[src/rtl/mem_access.sv]
// mem_access: MEM-stage data-memory requester.
// Converts an EX-stage LOAD/STORE into a single req/ack bus transaction,
// generates byte enables and lane-replicated store data, aligns and extends
// returned load data, and holds the pipeline while the access is in flight.
// A transaction that sees no acknowledge within MAX_WAIT request cycles is
// abandoned and reported on bus_err.

module mem_access #(
    parameter int MAX_WAIT = 16
) (
    input  logic        clk,
    input  logic        reset_n,
    input  logic        ex_valid,
    input  logic [6:0]  opcode,
    input  logic [2:0]  funct3,
    input  logic [31:0] addr,
    input  logic [31:0] store_data,
    output logic [31:0] d_address,
    output logic        d_req,
    output logic        d_we,
    output logic [3:0]  d_be,
    output logic [31:0] d_data_write,
    input  logic        d_ack,
    input  logic [31:0] d_data_in,
    output logic [31:0] d_data_read,
    output logic        rdata_valid,
    output logic        stall,
    output logic        access_err,
    output logic        bus_err
);

    localparam int              CW        = $clog2(MAX_WAIT + 1);
    localparam logic [CW-1:0]   C_MAX     = CW'(MAX_WAIT);
    localparam logic [CW-1:0]   C_ONE     = CW'(1);
    localparam logic [6:0]      OP_LOAD   = 7'b0000011;
    localparam logic [6:0]      OP_STORE  = 7'b0100011;
    localparam logic [2:0]      F3_B      = 3'b000;
    localparam logic [2:0]      F3_H      = 3'b001;
    localparam logic [2:0]      F3_W      = 3'b010;
    localparam logic [2:0]      F3_BU     = 3'b100;
    localparam logic [2:0]      F3_HU     = 3'b101;

    typedef enum logic [0:0] {
        ST_IDLE = 1'b0,
        ST_REQ  = 1'b1
    } state_t;

    // Legal size/sign code for the access kind, combined with alignment.
    function automatic logic f_legal(input logic       is_load,
                                     input logic [2:0] f3,
                                     input logic [1:0] off);
        logic ok;
        case (f3)
            F3_B:    ok = 1'b1;
            F3_H:    ok = ~off[0];
            F3_W:    ok = (off == 2'b00);
            F3_BU:   ok = is_load;
            F3_HU:   ok = is_load & ~off[0];
            default: ok = 1'b0;
        endcase
        return ok;
    endfunction

    // Byte enables for a store of the given size at the given byte offset.
    function automatic logic [3:0] f_byte_en(input logic [2:0] f3,
                                             input logic [1:0] off);
        logic [3:0] be;
        case (f3)
            F3_B:    be = 4'b0001 << off;
            F3_H:    be = 4'b0011 << off;
            F3_W:    be = 4'b1111;
            default: be = 4'b0000;
        endcase
        return be;
    endfunction

    // Store data replicated across every lane so the memory can pick any.
    function automatic logic [31:0] f_lanes(input logic [2:0]  f3,
                                            input logic [31:0] sd);
        logic [31:0] w;
        case (f3)
            F3_B:    w = {4{sd[7:0]}};
            F3_H:    w = {2{sd[15:0]}};
            F3_W:    w = sd;
            default: w = 32'h0000_0000;
        endcase
        return w;
    endfunction

    // Pull the addressed byte/half out of the raw word and extend it.
    function automatic logic [31:0] f_extract(input logic [2:0]  f3,
                                              input logic [1:0]  off,
                                              input logic [31:0] raw);
        logic [31:0] sh;
        logic [31:0] res;
        sh = raw >> {off, 3'b000};
        case (f3)
            F3_B:    res = {{24{sh[7]}}, sh[7:0]};
            F3_H:    res = {{16{sh[15]}}, sh[15:0]};
            F3_W:    res = raw;
            F3_BU:   res = {24'h00_0000, sh[7:0]};
            F3_HU:   res = {16'h0000, sh[15:0]};
            default: res = 32'h0000_0000;
        endcase
        return res;
    endfunction

    state_t        r_state;
    state_t        w_state_nxt;
    logic [CW-1:0] r_cnt;
    logic          r_is_load;
    logic [2:0]    r_funct3;
    logic [1:0]    r_off;

    logic [31:0]   r_d_address;
    logic          r_d_req;
    logic          r_d_we;
    logic [3:0]    r_d_be;
    logic [31:0]   r_d_data_write;
    logic [31:0]   r_d_data_read;
    logic          r_rdata_valid;
    logic          r_access_err;
    logic          r_bus_err;

    logic          w_is_load;
    logic          w_is_store;
    logic          w_access;
    logic          w_legal;
    logic          w_start;
    logic          w_reject;
    logic          w_timeout;
    logic          w_term;
    logic          w_stall;

    assign w_is_load  = (opcode == OP_LOAD);
    assign w_is_store = (opcode == OP_STORE);
    assign w_access   = ex_valid & (w_is_load | w_is_store);
    assign w_legal    = f_legal(w_is_load, funct3, addr[1:0]);
    assign w_start    = w_access & w_legal;
    assign w_reject   = w_access & ~w_legal;
    assign w_timeout  = (r_cnt == C_MAX);
    assign w_term     = d_ack | w_timeout;

    // State register with synchronous active-low reset.
    always_ff @(posedge clk) begin
        if (!reset_n) begin
            r_state <= ST_IDLE;
        end else begin
            r_state <= w_state_nxt;
        end
    end

    // Next-state: accept a legal access in IDLE, leave REQ on ack or timeout.
    always_comb begin
        w_state_nxt = r_state;
        case (r_state)
            ST_IDLE: begin
                if (w_start) begin
                    w_state_nxt = ST_REQ;
                end else begin
                    w_state_nxt = ST_IDLE;
                end
            end
            ST_REQ: begin
                if (w_term) begin
                    w_state_nxt = ST_IDLE;
                end else begin
                    w_state_nxt = ST_REQ;
                end
            end
            default: w_state_nxt = ST_IDLE;
        endcase
    end

    // Stall: raised in the accept cycle, held in REQ until the terminating cycle.
    always_comb begin
        w_stall = 1'b0;
        case (r_state)
            ST_IDLE: begin
                if (w_start) begin
                    w_stall = 1'b1;
                end else begin
                    w_stall = 1'b0;
                end
            end
            ST_REQ: begin
                if (w_term) begin
                    w_stall = 1'b0;
                end else begin
                    w_stall = 1'b1;
                end
            end
            default: w_stall = 1'b0;
        endcase
    end

    // Bus outputs, wait counter, captured access info and result registers.
    always_ff @(posedge clk) begin
        if (!reset_n) begin
            r_cnt          <= '0;
            r_is_load      <= 1'b0;
            r_funct3       <= 3'b000;
            r_off          <= 2'b00;
            r_d_address    <= 32'h0000_0000;
            r_d_req        <= 1'b0;
            r_d_we         <= 1'b0;
            r_d_be         <= 4'b0000;
            r_d_data_write <= 32'h0000_0000;
            r_d_data_read  <= 32'h0000_0000;
            r_rdata_valid  <= 1'b0;
            r_access_err   <= 1'b0;
            r_bus_err      <= 1'b0;
        end else begin
            // Pulses default low; the branches below raise them for one cycle.
            r_rdata_valid <= 1'b0;
            r_access_err  <= 1'b0;
            r_bus_err     <= 1'b0;
            case (r_state)
                ST_IDLE: begin
                    if (w_start) begin
                        r_cnt          <= C_ONE;
                        r_is_load      <= w_is_load;
                        r_funct3       <= funct3;
                        r_off          <= addr[1:0];
                        r_d_address    <= {addr[31:2], 2'b00};
                        r_d_req        <= 1'b1;
                        r_d_we         <= w_is_store;
                        r_d_be         <= w_is_store ? f_byte_en(funct3, addr[1:0]) : 4'b0000;
                        r_d_data_write <= w_is_store ? f_lanes(funct3, store_data) : 32'h0000_0000;
                    end else begin
                        r_access_err   <= w_reject;
                    end
                end
                ST_REQ: begin
                    if (d_ack) begin
                        r_d_req <= 1'b0;
                        r_d_we  <= 1'b0;
                        r_d_be  <= 4'b0000;
                        if (r_is_load) begin
                            r_d_data_read <= f_extract(r_funct3, r_off, d_data_in);
                            r_rdata_valid <= 1'b1;
                        end else begin
                            r_d_data_read <= r_d_data_read;
                        end
                    end else if (w_timeout) begin
                        r_d_req       <= 1'b0;
                        r_d_we        <= 1'b0;
                        r_d_be        <= 4'b0000;
                        r_bus_err     <= 1'b1;
                        r_d_data_read <= 32'h0000_0000;
                    end else begin
                        r_cnt <= r_cnt + C_ONE;
                    end
                end
                default: begin
                    r_d_req <= 1'b0;
                end
            endcase
        end
    end

    assign d_address    = r_d_address;
    assign d_req        = r_d_req;
    assign d_we         = r_d_we;
    assign d_be         = r_d_be;
    assign d_data_write = r_d_data_write;
    assign d_data_read  = r_d_data_read;
    assign rdata_valid  = r_rdata_valid;
    assign access_err   = r_access_err;
    assign bus_err      = r_bus_err;
    assign stall        = w_stall;

endmodule

[config.mk]
export PLATFORM = asap7
export DESIGN_NAME = mem_access
export DESIGN_NICKNAME = d
export VERILOG_FILES = /design/src/rtl/mem_access.sv
export SDC_FILE = /design/constraint.sdc
export NUM_CORES = 1
export LEC_CHECK = 0
export ABC_AREA = 1
export ABC_CLOCK_PERIOD_IN_PS = 266
export BUFFER_PORTS_ARGS = -buffer_cell BUFx2_ASAP7_75t_R
export CAP_MARGIN = 20
export CORE_AREA = 1 1 15.5 15.7
export CORNER = BC
export CTS_CLUSTER_SIZE = 10
export DETAILED_ROUTE_END_ITERATION = 6
export DIE_AREA = 0 0 16.5 16.7
export MAX_ROUTING_LAYER = M5
export PLACE_DENSITY = 0.82
export SLEW_MARGIN = 5
export SYNTH_ARGS = -nofsm -noshare
export SYNTH_HDL_FRONTEND = slang
export SYNTH_SLANG_ARGS = --single-unit
[constraint.sdc]
# times in ps, capacitances in fF
create_clock -name clk -period 266 [get_ports clk]
set_input_delay 26.6 -clock clk [delete_from_list [all_inputs] [get_ports clk]]
set_output_delay 26.6 -clock clk [all_outputs]
set_load 2 [all_outputs]
==> results of run 1 <==
==> through the flow <==
step	total power, mW	setup WS, ps	instances	hold slack, ps	utilization (%)
global route	1.84	0.890	1342	0.213	63.9
global placement	0.813	44.3	1184	34.8	56.4
finish	1.80	12.7	1342	2.33	63.9
CTS	1.81	9.49	1340	0.434	63.9
detailed placement	0.814	39.8	1184	35.0	56.4
floorplan	0.757	66.3	895	31.8	-
==> timing repair <==
| action | 4_1_cts | 5_1_grt |
|---|---|---|
| endpoints found under the hold margin | 84 | 2 |
| setup buffers | 0 | 0 |
| resized for setup | 0 | 0 |
| hold buffers | 125 | 2 |
==> state kept, by name, summed over array words and instances (netlist names) <==
register / flops
bus_err: 1
d_be: 4
rdata_valid: 1
d_address: 30
r_cnt: 5
r_off: 2
r_state: 1
d_data_write: 32
d_we: 1
d_req: 1
d_data_read: 32
r_funct3: 3
r_is_load: 1
access_err: 1
==> how the worst max path moves through the flow <==
stage,slack (ps),cells past startpoint,endpoint
floorplan,66,7,d_data_read[22]
global placement,44,10,d_data_write[21]
detailed placement,40,10,d_data_write[18]
CTS,9,7,stall
global route,0.9,7,stall
finish,13,7,stall
==> cell type report <==
cell class / instances / area [sq um] / share of cell area, %
clock buffers: 29 / 6.39 / 4.73
clock inverters: 2 / 0.146 / 0.108
inverters: 171 / 7.61 / 5.64
multi-input cells: 550 / 56.6 / 42.0
flip-flops and latches: 115 / 33.5 / 24.9
well taps: 108 / 3.15 / 2.33
tie cells: 2 / 0.0875 / 0.0649
repair buffers: 365 / 27.3 / 20.3
==> layout by cell type, fill, tap and decap left out, types with 7 or more instances in the layout <==
master / synthesis / routed
AO21x1: 67 / 67
BUFx2: 42 / 343
OAI21x1: 83 / 83
NAND2x1: 123 / 123
INVx1: 164 / 163
AND2x2: 8 / 8
NAND3x1: 11 / 11
OA21x2: 51 / 51
BUFx3: 12 / 19
INVx2: 6 / 7
BUFx10: 0 / 16
DFFHQNx1: 115 / 115
AOI21x1: 80 / 80
NOR2x1: 54 / 54
AND3x1: 39 / 39
OAI22x1: 8 / 8
AOI211x1: 7 / 7
AOI22x1: 8 / 8
==> cells by family (layout without fill, tap and decap cells) <==
group	Yosys count	count (layout)	synth area share (%)
compound gates	304	304	32.9
simple gates	245	245	22.3
buf+inv	228	567	11.8
flops	115	115	32.8
other cells	1	2	0.0427
xor+xnor	1	1	0.157
==> cells in the mapped netlist <==
cell type  instances
INVx1            164
NAND2x1          123
DFFHQNx1         115
OAI21x1           83
AOI21x1           80
AO21x1            67
NOR2x1            54
OA21x2            51
BUFx2             42
AND3x1            39
BUFx3             12
NAND3x1           11
AND2x2             8
AOI22x1            8
OAI22x1            8
AOI211x1           7
INVx2              6
AND4x1             2
BUFx6f             2
NAND2x2            2
NOR2x2             2
NOR3x1             2
BUFx4f             1
INVx3              1
NAND3x2            1
OR2x2              1
TIELOx1            1
XOR2x2             1
==> power groups by stage <==
stage | clock network (mW) | registers [mW] | logic (mW)
after floorplan | 0 | 0.674 | 0.0832
after global placement | 0 | 0.674 | 0.138
after detailed placement | 0 | 0.674 | 0.139
after CTS | 0.976 | 0.655 | 0.179
after global routing | 0.995 | 0.654 | 0.188
final | 0.969 | 0.655 | 0.181
==> layer usage <==
| metal | routed length (microns) | vias up | part of all wire [%] |
|---|---|---|---|
| M1 | - | 3500 | - |
| M4 | 279 | 136 | 11 |
| M7 | 0 | - | 0 |
| M6 | 0 | 0 | 0 |
| M3 | 1210 | 548 | 49 |
| M5 | 108 | 0 | 4.4 |
| M2 | 873 | 4523 | 35 |
==> worst register-to-register path, stage by stage, from the launching register on <==
cell and delay, ps:
DFFHQNx1 50, INVx1 25, AND4x1 67, BUFx3 37
OAI21x1 14, OAI21x1 7
==> impl_metrics.ini, run 1 <==
[sta]
skew_ps = 4.15
hold_violations = 0
setup_viol = 0
slew_violations = 0
rsz0062_at_grt = false
timing.setup.tns_ps = 0
worst_pin_slew_ps = 107
fin_crit_sh_pct = 95.2
min_period_ps = 253
fmax_mhz = 3950
relSlewSlack_pct = 66.7

[critical_path]
setup.worst_path.start_class = flop
slowest_stage = DFFHQNx1
cp_max_fo = 4
worstPathRequired_ps = 239
r2r_end = d_data_read[5]
r2r_cells = 5
critical_path_buf_inv_count = 3
crit_path_end_kind = output port
crit_family = buffers and inverters
crit_path_start = r_cnt[4]
crit_chain = INVx1 -> NAND3x1 -> NOR2x1 -> NOR3x1 -> INVx1 -> OAI21x1 -> BUFx2
critPathMaxStageDelay_ps = 34
cp_common_cell = INVx1
worstSetupPathType = flop to output port
rrSetupSlack_ps = 54
worstReg2RegStart = r_state
cp.arrival_ps = 227

[yosys]
seq_area_frac_synth_pct = 32.8
ys.warnings.count = 1
synthCells = 894
syn_area_sq_um = 102
synth_top_area_share_pct = 32.8
synth_cell_type_count = 28
yosys-top-cells-area = DFFHQNx1 (33%), NAND2x1 (11%), OAI21x1 (9.5%)
ys_ff_latch = 115
yosysTopAreaCell = DFFHQNx1
avgSynthCellArea_sq_um = 0.114

[hold_path]
hold_class = primary input to flop
hp-start = store_data[0]
whs_path_depth = 5
holdPathEnd = d_data_write[16]

[route]
totalWireLength_mm = 2.47
num_vias = 8707
dr.pass1.iters = 3
wl_per_cell_microns = 1.84
drt_iter0_markers = 127
drc_errors = 0
ant_nets = 0
viasPerCell = 6.49

[placement]
port_buffers = 213
placed_cell_area_sq_um = 119
hpwl_mm = 1.78
gp_congestion = 0.647

[clocking]
cts_buffers = 17
clkSinkCount = 115
clk_pin_slew_worst_paths_ps = 11
ctsRootBufferMaster = BUFx4
cts.htree.levels = 4
clk-insertion-delay-late_ps = 61
cts_tree = done
clockBufferDepth = 2

[floorplanning]
initial_core_util_pct = 48.5
die_area_sq_um = 276
die_width_microns = 16.5
num_rows = 54
die_h_microns = 16.7
core-area_sq_um = 211
io_pins = 216

[job]
maxCapViolations = 0

[global_routing]
grt_max_degree = 64
grt_overflow = 0
grt_util_m2_pct = 24.1
grtUsageTotal_pct = 14.3
grt_pass1_wl_mm = 3.96
busiest_layer = M2
grt_pass1_vias = 8435
grtUsagem4_pct = 3.53
grt_util_m3_pct = 22.5

[final_layout]
fill_cells = 1034
drive_gt1_share_pct = 38.1
stdcell_area_sq_um = 135
diodes = 0
nNetsFinal = 1332
areaGrowthSynthToFinish_pct = 31.8

[power_and_ir_drop]
cell_internal_pwr_mw = 1.42
p_sw_mw = 0.386
irDropWorstVdd_mv = 5.96
swShare_pct = 21.4
p_leak_nw = 86.8
clkPwrFrac_pct = 53.7
seqPwrFrac_pct = 36.3
p_per_area_mw_per_mm2 = 13400
combinationalPowerShare_pct = 10.0

[outcome]
status = finished, final reports clean
Note: power is estimated with default switching activity, not from simulation.
==> inputs of run 2 (changes only) <==
==> constraint.sdc (replaced) <==
# times in ps, capacitances in fF
create_clock -name clk -period 266 [get_ports clk]
set_input_delay 13.3 -clock clk [delete_from_list [all_inputs] [get_ports clk]]
set_output_delay 13.3 -clock clk [all_outputs]
set_load 2 [all_outputs]
==> run 2 against run 1 <==
- clock-buffer cell count shrank 3
- highest routed layer unchanged
- sequential cell count unchanged
- die area unchanged
- global-route usage rose by 1.4 points
==> impl_metrics.ini, run 2 (synthesis gave the netlist of run 1 again) <==
[route]
drt_iter0_markers = 156
wl_per_cell_microns = 1.89
viasPerCell = 6.39
dr.pass1.iters = 4
drc_errors = 0
totalWireLength_mm = 2.81
num_vias = 9510
ant_nets = 0

[critical_path]
critPathMaxStageDelay_ps = 35
r2r_cells = 9
worstReg2RegStart = r_state
worstSetupPathType = flop to output port
crit_path_end_kind = output port
cp.arrival_ps = 226
slowest_stage = DFFHQNx1
r2r_end = d_address[30]
worstPathRequired_ps = 253
cp_max_fo = 4
rrSetupSlack_ps = 37
cp_common_cell = INVx1
crit_chain = INVx1 -> NAND3x1 -> NOR2x1 -> NOR3x1 -> INVx1 -> OAI21x1 -> BUFx2
crit_family = buffers and inverters
critical_path_buf_inv_count = 3
setup.worst_path.start_class = flop

[final_layout]
diodes = 0
drive_gt1_share_pct = 44.7
fill_cells = 909
stdcell_area_sq_um = 145
layout_commonest_cell = BUFx2
areaGrowthSynthToFinish_pct = 41.5
nNetsFinal = 1478
finalNonFillerCells = 1489
layout_common_cells = BUFx2 (492), INVx1 (163), NAND2x1 (123), DFFHQNx1 (115), OAI21x1 (83)

[power_and_ir_drop]
cell_internal_pwr_mw = 1.35
p_leak_nw = 95.5
clkPwrFrac_pct = 51.2
power_mw = 1.77
p_sw_mw = 0.420
combinationalPowerShare_pct = 11.8
irDropWorstVdd_mv = 5.66
p_per_area_mw_per_mm2 = 12200
seqPwrFrac_pct = 36.9
swShare_pct = 23.7

[global_routing]
grt_max_degree = 64
grt_pass1_vias = 9210
grt_pass1_wl_mm = 4.31
grt_overflow = 0
grtUsageTotal_pct = 15.7

[sta]
fin_crit_sh_pct = 89.9
timing.setup.tns_ps = 0
fmax_mhz = 4180
relSlewSlack_pct = 75.6
setup_viol = 0
skew_ps = 3.86
slew_violations = 0
rsz0062_at_grt = false
hold_violations = 0
min_period_ps = 239
worst_pin_slew_ps = 78.0
setup_ws_ps = 26.8

[clocking]
cts_buffers = 17
clk_pin_slew_worst_paths_ps = 12
clkSinkCount = 115
ctsRootBufferMaster = BUFx4
cts_tree = done
cts-resized-gates = 0
cts.htree.levels = 4
clk-insertion-delay-late_ps = 62
clockBufferDepth = 2

[hold_path]
holdPathEnd = d_address[20]
whs_path_depth = 6
hp-start = addr[20]
hold_class = primary input to flop

[placement]
gp_congestion = 0.655
hpwl_mm = 1.75
place_ws_ps = 50.0
dp.cells = 1181
placed_cell_area_sq_um = 119
port_buffers = 213

[floorplanning]
die_h_microns = 16.7
initial_core_util_pct = 48.5
die_width_microns = 16.5
core-area_sq_um = 211
io_pins = 216
die_area_sq_um = 276
num_rows = 54

[job]
maxCapViolations = 0

[outcome]
status = finished, final reports clean
## run 2: changes by cell type in the layout (fill, tap and decap cells not counted), moves of 2 or more
cell    before  now
BUFx12       4    2
BUFx2      343  492
BUFx6f       6    3
INVx5        0    4
## run 2: tightest hold or removal path: cells and delay by family
family	cells	cell delay, ps
buffers and inverters	4	48
AND/OR/NAND/NOR	1	7
AO/OA/AOI/OAI	1	6
## run 2: power groups by stage
stage | combinational (mW) | sequential, mW | clock [mW]
2_1_floorplan | 0.0832 | 0.674 | 0
3_3_place_gp | 0.137 | 0.674 | 0
3_5_place_dp | 0.138 | 0.674 | 0
4_1_cts | 0.195 | 0.655 | 0.909
5_1_grt | 0.216 | 0.654 | 0.929
6_report | 0.209 | 0.654 | 0.907
## run 2: layout make-up
type	count	area, sq um	area share, %
clock buffers	26	5.48	3.78
multi-input cells	550	56.6	39.1
inverters	171	7.61	5.25
tie cells	2	0.0875	0.0604
repair buffers	511	37.7	26.1
flip-flops and latches	115	33.5	23.2
well taps	108	3.15	2.17
clock inverters	6	0.598	0.413
## run 2: worst max-delay path by stage
| stage | end | from | cells past startpoint | slack, ps |
|---|---|---|---|---|
| after CTS | stall | r_cnt[4] | 7 | 24 |
| after floorplan | d_data_read[22] | r_off[0] | 7 | 66 |
| final | stall | r_cnt[4] | 7 | 27 |
| after global routing | stall | r_cnt[4] | 7 | 16 |
| after global placement | d_data_write[28] | funct3[2] | 9 | 53 |
| after detailed placement | d_data_write[28] | funct3[2] | 9 | 50 |
## run 2: timing repair
action                     in CTS  in global routing
hold endpoints to repair      111                 26
hold buffers                  243                 33
setup endpoints to repair       0                  0
setup buffers                   0                  0
## run 2: stage by stage
step	hold WS, ps	util [%]
floorplan	18.5	-
global placement	31.4	56.2
detailed placement	31.7	56.2
CTS	-16.4	67.5
global route	1.01	68.6
finish	2.52	68.6
## run 2: per-layer routing
layer / up-vias / routed length [microns] / global-route usage, %
M1: 3793 / - / -
M2: 4931 / 936 / 25.2
M3: 641 / 1460 / 25.6
M4: 145 / 292 / 3.94
M5: 0 / 121 / 3.72
M6: 0 / 0 / -
M7: - / 0 / -
==> inputs of run 3 (changes only) <==
CTS_BUF_LIST = BUFx4_ASAP7_75t_R BUFx8_ASAP7_75t_R BUFx16f_ASAP7_75t_R   (was not set)
==> run 3 against run 2 <==
- the flow now finishes with violations (hold timing)
- register-to-register slack lost 25 ps
- via count rose by 13%
- worst setup slack lost 18 ps
- critical endpoint unchanged
- combinational power is 11% higher
- clock power increased by 23%
- critical path depth stayed put
==> impl_metrics.ini, run 3 (synthesis gave the netlist of run 1 again) <==
[global_routing]
grt_pass1_vias = 9310
grt_overflow = 0
grt_max_degree = 64
grtUsageTotal_pct = 15.9
grt_pass1_wl_mm = 4.37

[final_layout]
stdcell_area_sq_um = 158
drive_gt1_share_pct = 50.5
diodes = 0
nNetsFinal = 1637
layout_commonest_cell = BUFx2
layout_common_cells = BUFx2 (648), INVx1 (162), NAND2x1 (123), DFFHQNx1 (115), OAI21x1 (83)
areaGrowthSynthToFinish_pct = 54.2

[placement]
port_buffers = 213
hpwl_mm = 1.75
gp_congestion = 0.655
place_ws_ps = 50.0
placed_cell_area_sq_um = 119

[critical_path]
crit_chain = INVx1 -> NAND3x1 -> NOR2x1 -> NOR3x1 -> INVx2 -> OAI21x1 -> BUFx2
crit_path_start = r_cnt[4]
r2r_cells = 9
crit_end = stall
rrSetupSlack_ps = 12
worstPathRequired_ps = 253
crit_path_end_kind = output port
worstSetupPathType = flop to output port
cp.arrival_ps = 244
worstReg2RegStart = r_state
cp_max_fo = 4
critPathMaxStageDelay_ps = 35
r2r_end = d_address[9]
slowest_stage = DFFHQNx1
setup.worst_path.start_class = flop

[sta]
fin_crit_sh_pct = 96.6
slew_violations = 0
hold_violations = 2
fmax_mhz = 3890
setup_ws_ps = 9.00
rsz0062_at_grt = false
finalHoldWorstSlack_ps = -2.65
worst_pin_slew_ps = 89.0
setup_viol = 0
skew_ps = 7.80
timing.setup.tns_ps = 0
relSlewSlack_pct = 72.2
min_period_ps = 257

[floorplanning]
core-area_sq_um = 211
die_h_microns = 16.7
io_pins = 216
die_width_microns = 16.5
die_area_sq_um = 276
initial_core_util_pct = 48.5
num_rows = 54

[clocking]
clk_pin_slew_worst_paths_ps = 11
clkSinkCount = 115
cts.htree.levels = 4
ctsRootBufferMaster = BUFx4
cts_tree = done
cts_setup_buffers = 0
clk-insertion-delay-late_ps = 80
clockBufferDepth = 2
cts_buffers = 17

[power_and_ir_drop]
p_leak_nw = 107
power_mw = 2.00
p_per_area_mw_per_mm2 = 12700
irDropWorstVdd_mv = 6.07

[outcome]
violations = hold timing
status = finished, violations left

[route]
viasPerCell = 6.51
num_vias = 10700
ant_nets = 0
wl_per_cell_microns = 2.04
dr.pass1.iters = 4
drc_errors = 0
totalWireLength_mm = 3.36
drt_iter0_markers = 243

[job]
maxCapViolations = 0

[hold_path]
whs_path_depth = 8
hold_class = primary input to flop
[run 3: worst min path at each step]
stage,from,to
finish,d_data_in[19],d_data_read[11]
detailed placement,addr[25],d_address[25]
global placement,addr[12],d_address[12]
CTS,store_data[26],d_data_write[26]
global route,addr[10],d_address[10]
floorplan,addr[1],r_off[1]
[run 3: final cells by class]
class	count	area [sq um]
clock buffer	24	6.68
clock inverter	8	0.714
fill	781	53.2
inverter	171	7.63
multi-input combinational	550	56.6
sequential	115	33.5
tap	108	3.15
tie	2	0.0875
timing repair buffer	670	49.3
[run 3: worst max-delay path: cells and delay by family (launching register included)]
family,cells,cell delay (ps)
AO/OA/AOI/OAI,1,16
flip-flops,1,35
AND/OR/NAND/NOR,3,55
buffers and inverters,3,54
[run 3: per-layer routing]
metal | wire length (microns) | GRT usage [%] | vias up
M7 | 0 | - | -
M4 | 367 | 4.07 | 175
M6 | 0 | - | 0
M1 | - | - | 4111
M5 | 161 | 4.26 | 0
M2 | 1020 | 25.3 | 5592
M3 | 1810 | 25.8 | 852
[run 3: power by group]
part / internal (mW) / leakage [nW] / switching [mW]
clock network: 0.751 / 7.19 / 0.364
logic: 0.117 / 81.2 / 0.116
registers: 0.654 / 19.0 / 0.000328
total: 1.52 / 107 / 0.480
[run 3: timing repair]
item,CTS,global route
endpoints found under the setup margin,0,1
hold buffers,244,191
gates resized for setup,0,1
hold endpoints to repair,115,75
[run 3: metrics by stage]
stage               hold slack (ps)  util [%]  std cells
global route                 -0.412      74.8       1648
CTS                           -36.7      68.2       1457
global placement               31.4      56.2       1181
finish                        -2.65      74.8       1648
floorplan                      18.5         -        895
detailed placement             31.7      56.2       1181
